The PDK used here is IHP SG13G2 with a modified .lib file: the timing, capacitance and power values were changed, while the .lef, .gds and wire RC files are unchanged. All results below are for the modified .lib, and differ from what the original PDK gives.

<file path="config.mk">
export PLATFORM = ihp-sg13g2
export DESIGN_NAME = sat_counter
export DESIGN_NICKNAME = d
export VERILOG_FILES = /design/src/rtl/sat_counter.sv
export SDC_FILE = /design/constraint.sdc
export NUM_CORES = 1
export LEC_CHECK = 0
export BUFFER_PORTS_ARGS = -buffer_cell sg13g2_buf_4
export CAP_MARGIN = 20
export CELL_PAD_IN_SITES_DETAIL_PLACEMENT = 0
export CELL_PAD_IN_SITES_GLOBAL_PLACEMENT = 1
export CORE_AREA = 25 25 88 91
export DETAILED_ROUTE_END_ITERATION = 8
export DIE_AREA = 0 0 113 116
export HOLD_SLACK_MARGIN = 0.06
export LIB_FILES = /design/modified/sg13g2_stdcell_typ_1p20V_25C.lib
export PLACE_DENSITY_LB_ADDON = 0.1
export SKIP_LAST_GASP = 1
export SYNTH_ARGS = -nofsm -noshare
export SYNTH_HDL_FRONTEND = slang
export SYNTH_SLANG_ARGS = --single-unit
</file>
<file path="constraint.sdc">
create_clock -name clk -period 2.2 [get_ports clk]
set_clock_uncertainty 0.15 [all_clocks]
set_input_delay 0.11 -clock clk [delete_from_list [all_inputs] [get_ports clk]]
set_output_delay 0.11 -clock clk [all_outputs]
set_load 0.005 [all_outputs]
</file>
<file path="src/rtl/sat_counter.sv">
// Up-counter with synchronous clear that holds at its all-ones maximum.
module sat_counter #(
   parameter int unsigned W = 8
) (
   input  logic         clk,
   input  logic         rst,
   input  logic         clr,
   input  logic         inc,
   output logic [W-1:0] cnt
);

   always_ff @(posedge clk or posedge rst) begin
      if (rst) begin
         cnt <= '0;
      end else if (clr) begin
         cnt <= '0;
      end else if (inc && (cnt != '1)) begin
         cnt <= cnt + W'(1);
      end
   end

endmodule

</file>
<file path="ihp-sg13g2_excerpts/config.mk">
# From ihp-sg13g2/config.mk (excerpt)
# The design's config.mk overrides what is set with ?=.
export DONT_USE_CELLS += \
sg13g2_lgcp_1 \
sg13g2_sighold \
sg13g2_slgcp_1 \
sg13g2_dfrbp_2
export MIN_ROUTING_LAYER    ?= Metal2
export MAX_ROUTING_LAYER    ?= Metal5
</file>
<file path="ihp-sg13g2_excerpts/tech.lef">
# From ihp-sg13g2/lef/sg13g2_tech.lef (excerpt)
LAYER Metal2
  TYPE ROUTING ;
  DIRECTION VERTICAL ;
  PITCH 0.48 ;
  WIDTH 0.20 ;
END Metal2
LAYER Metal3
  TYPE ROUTING ;
  DIRECTION HORIZONTAL ;
  PITCH 0.42 ;
  WIDTH 0.20 ;
END Metal3
LAYER Metal4
  TYPE ROUTING ;
  DIRECTION VERTICAL ;
  PITCH 0.48 ;
  WIDTH 0.20 ;
END Metal4
LAYER Metal5
  TYPE ROUTING ;
  DIRECTION HORIZONTAL ;
  PITCH 0.42 ;
  WIDTH 0.20 ;
END Metal5
# From ihp-sg13g2/lef/sg13g2_stdcell.lef (excerpt)
SITE CoreSite
  CLASS CORE ;
  SIZE 0.48 BY 3.78 ;
END CoreSite
</file>
<file path="ihp-sg13g2_excerpts/setRC.tcl">
# From ihp-sg13g2/setRC.tcl (excerpt)
# Resistance in kohm and capacitance in pF, per um of wire. Final timing uses extracted values instead.
set_layer_rc -layer Metal2 -resistance 2.53519E-03 -capacitance 1.69121E-04
set_layer_rc -layer Metal3 -resistance 1.54329E-03 -capacitance 1.82832E-04
set_layer_rc -layer Metal4 -resistance 6.31424E-04 -capacitance 1.66454E-04
set_layer_rc -layer Metal5 -resistance 6.84051E-04 -capacitance 8.57431E-05
set_wire_rc -signal -resistance 2.07259E-03 -capacitance 1.73072E-04
set_wire_rc -clock -resistance 2.48603E-03 -capacitance 1.44812E-04
</file>
<file path="ihp-sg13g2_excerpts/modified/cells.lib">
/* Modified .lib (not the original IHP SG13G2 values) */
/* Excerpt of the modified library that the flow read. Cells: for some kinds of gate, the type with
   the most total area after synthesis. Some cells of the worst setup path after synthesis are
   included. Some of that path's arcs have their delay table, with only the index points near the
   path's slews and loads. Of an arc's conditions, only those that set its delay on the path are
   kept. The other tables are samples, cut to their first index points. Everything else is left out.
   */
/* /design/modified/sg13g2_stdcell_typ_1p20V_25C.lib (modified) */
library (sg13g2_stdcell_typ_1p20V_25C) {
  delay_model : table_lookup;
  capacitive_load_unit (1,pf);
  leakage_power_unit : "1pW";
  time_unit : "1ns";
  voltage_unit : "1V";
  nom_voltage : 1.2;
  power_lut_template (POWER_7x7ds1) {
    variable_1 : input_transition_time;
    variable_2 : total_output_net_capacitance;
  }
  lu_table_template (TIMING_DELAY_7x7ds1) {
    variable_1 : input_net_transition;
    variable_2 : total_output_net_capacitance;
  }
  power_lut_template (passive_POWER_7x1ds1) {
    variable_1 : input_transition_time;
  }
  cell (sg13g2_a21oi_1) {
    area : 9.072;
    cell_leakage_power : 80.1339;
    pin (Y) {
      direction : "output";
      function : "!((A1*A2)+B1)";
      internal_power () {
        related_pin : "B1";
        rise_power (POWER_7x7ds1) {
          index_1 ("0.0186, 0.0966");
          index_2 ("0.001, 0.0234, 0.039");
          values ( \
            "0.00257959, 0.00309428, 0.0030468", \
            "0.00251122, 0.00280801, 0.00286326" \
          );
        }
      }
    }
    pin (A1) {
      direction : "input";
      capacitance : 0.00337559;
    }
    pin (A2) {
      direction : "input";
      capacitance : 0.00341543;
    }
    pin (B1) {
      direction : "input";
      capacitance : 0.00322368;
    }
  }
  cell (sg13g2_a221oi_1) {
    area : 14.5152;
    pin (Y) {
      direction : "output";
      function : "!((A1*A2)+(B1*B2)+C1)";
      timing () {
        related_pin : "A2";
        timing_sense : negative_unate;
        timing_type : combinational;
        when : "(A1 * !B1 * !B2 * !C1)";
        cell_fall (TIMING_DELAY_7x7ds1) {
          index_1 ("0.0186, 0.0966");
          index_2 ("0.001, 0.0234");
          values ( \
            "0.0336736, 0.0947421", \
            "0.05392, 0.117523" \
          );
        }
      }
    }
    pin (A1) {
      direction : "input";
      capacitance : 0.00332254;
    }
    pin (A2) {
      direction : "input";
      capacitance : 0.00336277;
    }
    pin (B1) {
      direction : "input";
      capacitance : 0.00327547;
    }
    pin (B2) {
      direction : "input";
      capacitance : 0.00338306;
    }
    pin (C1) {
      direction : "input";
      capacitance : 0.00319861;
    }
  }
  cell (sg13g2_and4_1) {
    area : 14.5152;
    cell_leakage_power : 136.718;
    pin (X) {
      direction : "output";
      function : "(A*B*C*D)";
      timing () {
        related_pin : "A";
        timing_sense : positive_unate;
        timing_type : combinational;
        cell_rise (TIMING_DELAY_7x7ds1) {
          index_1 ("0.0186, 0.0966");
          index_2 ("0.001, 0.0234, 0.039");
          values ( \
            "0.0830616, 0.143555, 0.176819", \
            "0.105018, 0.166011, 0.199217" \
          );
        }
      }
    }
    pin (A) {
      direction : "input";
      capacitance : 0.00253565;
    }
    pin (B) {
      direction : "input";
      capacitance : 0.0026705;
    }
    pin (C) {
      direction : "input";
      capacitance : 0.00266557;
    }
    pin (D) {
      direction : "input";
      capacitance : 0.00267409;
    }
  }
  cell (sg13g2_buf_2) {
    area : 9.072;
    cell_leakage_power : 112.558;
    pin (X) {
      direction : "output";
      function : "A";
      timing () {
        related_pin : "A";
        timing_sense : positive_unate;
        timing_type : combinational;
        cell_rise (TIMING_DELAY_7x7ds1) {
          index_1 ("0.0186, 0.0966, 0.174");
          index_2 ("0.001, 0.0468");
          values ( \
            "0.0313982, 0.0706731", \
            "0.0523647, 0.0922449", \
            "0.0659305, 0.10664" \
          );
        }
      }
    }
    pin (A) {
      direction : "input";
      capacitance : 0.00348362;
    }
  }
  cell (sg13g2_dfrbpq_1) {
    area : 48.9888;
    cell_leakage_power : 387.992;
    pin (Q) {
      direction : "output";
      function : "IQ";
      timing () {
        related_pin : "CLK";
        timing_sense : non_unate;
        timing_type : rising_edge;
        cell_rise (TIMING_DELAY_7x7ds1) {
          index_1 ("0.0186, 0.0966");
          index_2 ("0.0234, 0.039");
          values ( \
            "0.146227, 0.174816", \
            "0.171403, 0.200068" \
          );
        }
      }
    }
    pin (CLK) {
      direction : "input";
      capacitance : 0.00301895;
      internal_power () {
        rise_power (passive_POWER_7x1ds1) {
          index_1 ("0.0186, 0.0966, 0.174");
          values ( \
            "0.0132562, 0.0127926, 0.0128243" \
          );
        }
      }
    }
    pin (D) {
      direction : "input";
      capacitance : 0.00154739;
    }
    pin (RESET_B) {
      direction : "input";
      capacitance : 0.00554446;
    }
    ff (IQ,IQN) {
      clear : "RESET_B'";
      clocked_on : "CLK";
      next_state : "D";
    }
  }
  cell (sg13g2_inv_1) {
    area : 5.4432;
    cell_leakage_power : 39.062;
    pin (Y) {
      direction : "output";
      function : "!(A)";
      timing () {
        related_pin : "A";
        timing_sense : negative_unate;
        timing_type : combinational;
        cell_rise (TIMING_DELAY_7x7ds1) {
          index_1 ("0.0186, 0.0966, 0.174");
          index_2 ("0.001, 0.0234, 0.039");
          values ( \
            "0.0133671, 0.055183, 0.0832891", \
            "0.0258917, 0.0827964, 0.112022", \
            "0.0321485, 0.10467, 0.137304" \
          );
        }
      }
    }
    pin (A) {
      direction : "input";
      capacitance : 0.0040431;
    }
  }
  cell (sg13g2_nand3_1) {
    area : 9.072;
    cell_leakage_power : 80.21;
    pin (Y) {
      direction : "output";
      function : "!(A*B*C)";
    }
    pin (A) {
      direction : "input";
      capacitance : 0.00313895;
    }
    pin (B) {
      direction : "input";
      capacitance : 0.00328034;
    }
    pin (C) {
      direction : "input";
      capacitance : 0.0032473;
    }
  }
  cell (sg13g2_nand4_1) {
    area : 10.8864;
    pin (Y) {
      direction : "output";
      function : "!(A*B*C*D)";
      timing () {
        related_pin : "B";
        timing_sense : negative_unate;
        timing_type : combinational;
        cell_fall (TIMING_DELAY_7x7ds1) {
          index_1 ("0.0186, 0.0966, 0.174");
          index_2 ("0.001, 0.0234");
          values ( \
            "0.0719354, 0.25169", \
            "0.0980755, 0.284037", \
            "0.116691, 0.314711" \
          );
        }
      }
    }
    pin (A) {
      direction : "input";
      capacitance : 0.00312942;
    }
    pin (B) {
      direction : "input";
      capacitance : 0.00328127;
    }
    pin (C) {
      direction : "input";
      capacitance : 0.00330169;
    }
    pin (D) {
      direction : "input";
      capacitance : 0.00326928;
    }
  }
  cell (sg13g2_nor3_1) {
    area : 9.072;
    cell_leakage_power : 119.806;
    pin (Y) {
      direction : "output";
      function : "!(A+B+C)";
      timing () {
        related_pin : "B";
        timing_sense : negative_unate;
        timing_type : combinational;
        cell_rise (TIMING_DELAY_7x7ds1) {
          index_1 ("0.0966, 0.174");
          index_2 ("0.001, 0.0234");
          values ( \
            "0.0665732, 0.206237", \
            "0.0775719, 0.224342" \
          );
        }
      }
      internal_power () {
        related_pin : "C";
        rise_power (POWER_7x7ds1) {
          index_1 ("0.0186, 0.0966");
          index_2 ("0.001, 0.0234");
          values ( \
            "0.0030713, 0.00340914", \
            "0.00293173, 0.00318733" \
          );
        }
      }
    }
    pin (A) {
      direction : "input";
      capacitance : 0.00331208;
    }
    pin (B) {
      direction : "input";
      capacitance : 0.00332449;
    }
    pin (C) {
      direction : "input";
      capacitance : 0.00318864;
    }
  }
  cell (sg13g2_xor2_1) {
    area : 14.5152;
    cell_leakage_power : 155.246;
    pin (X) {
      direction : "output";
      function : "(A^B)";
      timing () {
        related_pin : "A";
        timing_sense : non_unate;
        timing_type : combinational;
        cell_rise (TIMING_DELAY_7x7ds1) {
          index_1 ("0.0186, 0.0966, 0.174");
          index_2 ("0.001, 0.0234");
          values ( \
            "0.0581389, 0.18876", \
            "0.0864662, 0.221529", \
            "0.103801, 0.249114" \
          );
        }
      }
    }
    pin (A) {
      direction : "input";
      capacitance : 0.00683687;
    }
    pin (B) {
      direction : "input";
      capacitance : 0.00611138;
    }
  }
}
</file>
The following results are with the modified .lib, not the original.
# Cells and area after synthesis, for the excerpt's cell types
# synth_cells_by_type
lib_cell,count,total_area_um2
dfrbpq_1,8,391.9
a21oi_1,6,54.4
nor3_1,6,54.4
and4_1,3,43.5
inv_1,5,27.2
nand3_1,3,27.2
a221oi_1,1,14.5
xor2_1,1,14.5
nand4_1,1,10.9
buf_2,1,9.1
other types (5),9,81.6
all cells,44,729.4

# Cell delays on the worst setup path before layout
# No wires, ideal clock.
# synth_launch
path_type,reg2reg
launch_clk_at_ns,0.0000
# synth_path_arcs
lib_cell,arc,edge_in_out,in_slew_ns,fanout,load_pF,cell_delay_ns,t_out_ns
dfrbpq_1,CLK -> Q,rise -> rise,0.0000,6,0.0241,0.1415,0.1415
nand4_1,B -> Y,rise -> fall,0.0700,3,0.0097,0.1608,0.3024
nor3_1,B -> Y,fall -> rise,0.1472,2,0.0067,0.1104,0.4128
a221oi_1,A2 -> Y,rise -> fall,0.0922,1,0.0016,0.0544,0.4671
# synth_path_end
arrival_ns,0.4671
required_ns,1.9677
slack_ns,1.5006

The following results are with the modified .lib, not the original.
==> impl_metrics.env <==
export IMPL_die_x_um=113
export IMPL_antenna_found_initial=0
export IMPL_die_area_um2=13100
export IMPL_ctsLongestPathBuffers=2
export IMPL_synth_nets=48
export IMPL_synthTopCellsByCount="8 x dfrbpq_1, 6 x a21oi_1, 6 x nor3_1"
export IMPL_ys_ff_latch=8
export IMPL_critPathCaptureType="flop"
export IMPL_drive_above_1_share_pct=23.7
export IMPL_place_ws_ps=1410
export IMPL_clock_fmax_mhz=1130
export IMPL_power_w=0.000324
export IMPL_diodes=0
export IMPL_crit_path_top_delay_cell="dlygate4sd3_1"
export IMPL_grt_max_degree=9
export IMPL_drt_total_wl_um=1700
export IMPL_maxSlewHeadroom_pct=92.9
export IMPL_largestRegisters="cnt (8)"
export IMPL_wl_per_cell_um=28.8
export IMPL_ir_drop_uv=937
export IMPL_cellPowerDensity_nw_per_um2=344
export IMPL_power_leakage_nw=236
export IMPL_vias=362
export IMPL_reg2reg_depth=3
export IMPL_rsz0062_at_grt="false"
export IMPL_cts_buffers=3
export IMPL_drtAntennaViolNets=0
export IMPL_clockRootBuffer="buf_2"
export IMPL_initial_utilization_pct=18.2
export IMPL_period_share_pct=40.2
export IMPL_syn_avg_cell_area_um2=16.6
export IMPL_postSynthCellCount=44
export IMPL_dr_wl_metal4_um=0
export IMPL_setup_viol=0
export IMPL_ys_types=15
export IMPL_row_count=17
export IMPL_synth_ff_type="dfrbpq_1"
export IMPL_nets=65
export IMPL_drv_fanout=0
export IMPL_regMostFlops="cnt"
export IMPL_drtIter0Drc=31
export IMPL_grt_pass1_wl_um=2570
export IMPL_synth_top_area_share_pct=53.7
export IMPL_rrSetupSlack_ps=1420
export IMPL_critPathKind="in2reg"
export IMPL_cp_cell_sequence="dlygate4sd3_1, buf_4, nand4_1, nor3_1, a221oi_1"
export IMPL_worst_slew_pin_slew_ps=178
export IMPL_fin_crit_ps=884
export IMPL_maxUsedRoutingLayer="Metal3"
export IMPL_cts_sinks=8
export IMPL_path_max_fanout=5
export IMPL_yosys_warnings=1
export IMPL_required_ps=2060
export IMPL_grt_overflow=0
export IMPL_arrival_ps=740
export IMPL_gp_congestion=0.490
export IMPL_vias_per_cell=6.14
export IMPL_yosys_area_top_type="dfrbpq_1"
export IMPL_largest_reg_flops=8
export IMPL_area_delta_synth_final_pct=28.9
export IMPL_grt_total_usage_pct=1.90
export IMPL_insertion_delay_ps=80
export IMPL_h_tree_depth=1
export IMPL_maxCapViolations=0
export IMPL_drc_errors=0
export IMPL_grt_pass1_vias=389
export IMPL_run_status="complete, no violations"
export IMPL_tns_ps=0
export IMPL_postCtsResizedCells=0
export IMPL_tap_cell_count=0
export IMPL_firstDrtPassIters=4
export IMPL_cts_tree="done"
export IMPL_synth_seq_area_share_pct=53.7
export IMPL_max_stage_delay_ps=200
export IMPL_io_pins=12
export IMPL_wl_metal2_um=776
export IMPL_coreArea_um2=4010
export IMPL_drv_slew=0
export IMPL_startpoint_type="primary input"
export IMPL_hold_violations=0
export IMPL_dr_wl_metal3_um=922
export IMPL_clkTransAtPathRegs_ps=30
export IMPL_numPortBuffers=11
export IMPL_die_h_um=116
export IMPL_ys_top_cells_by_area="dfrbpq_1 54%, a21oi_1 7.5%, nor3_1 7.5%"
export IMPL_synth_most_common_cell="dfrbpq_1"
export IMPL_whs_path_depth=2
export IMPL_finalWorstSetupSlack_ps=1320
export IMPL_mappedNetlistArea_um2=729
export IMPL_hp_class="reg2reg"
## critical path, delay by kind of cell
kind                   cells  cell delay [ps]
AOI/OAI and AO/OA          1               60
buffers and inverters      2              250
and+or+nand+nor            2              320
## cell usage in the layout (no fill, tap or decap), drive strengths merged
cell and count:
buf 14, dfrbpq 8, a21oi 6, nor3 6, inv 5, and4 3, nand3 3, nor2 3
and3 2, nand2 2, dlygate4sd3 2, xor2 1, nand4 1, nor2b 1, nor4 1, a221oi 1
## cell families (layout without fill, tap and decap cells)
kind of cell           count (synthesis)  count (layout)  synth area share, %
flip-flops                             8               8                 53.7
AO/OA/AOI/OAI                          7               7                 9.45
XOR/XNOR                               1               1                 1.99
buffers and inverters                  6              21                 4.98
AND/OR/NAND/NOR                       22              22                 29.9
## routing by layer
metal | vias to the layer above | global-route usage [%]
Metal5 | - | 0
Metal4 | 0 | 0
Metal3 | 0 | 3.56
Metal2 | 167 | 4.08
Metal1 | 195 | -
## through the flow
step | hold WS, ps | instances | util, % | area [µm²]
after floorplan | -6.63 | 44 | - | 729
after global placement | 58.7 | 54 | 21.9 | 880
after detailed placement | 55.6 | 54 | 21.9 | 880
after CTS | 60.6 | 59 | 23.4 | 940
after global routing | 79.2 | 59 | 23.4 | 940
final | 55.1 | 59 | 23.4 | 940
## cell type report
cell class,count,area (µm²)
clock buffers,3,27.2
fillers,289,3070
inverters,5,27.2
multi-input cells,30,301
flip-flops and latches,8,392
repair buffers,13,192
## power breakdown
part	switching (W)	internal [W]	total (W)
Sequential	0.00000313	0.000241	0.000244
Clock	0.0000337	0.0000290	0.0000629
Combinational	0.00000734	0.00000936	0.0000167
Total	0.0000441	0.000279	0.000324
## timing repair
item	CTS	global route
hold buffers	2	0
endpoints found under the hold margin	8	0
setup buffers	0	0
## final timing paths
| kind | startpoint | endpoint |
|---|---|---|
| hold reg to reg | cnt[7]$_DFFE_PP0P_ | cnt[7]$_DFFE_PP0P_ |
| min in group asynchronous | rst | cnt[4]$_DFFE_PP0P_ |
| max in group asynchronous | rst | cnt[1]$_DFFE_PP0P_ |
| hold / removal | cnt[7]$_DFFE_PP0P_ | cnt[7]$_DFFE_PP0P_ |
| setup reg to reg | cnt[1]$_DFFE_PP0P_ | cnt[5]$_DFFE_PP0P_ |
| setup / recovery | inc | cnt[5]$_DFFE_PP0P_ |
No activity file was read; power rests on OpenSTA's default activity.
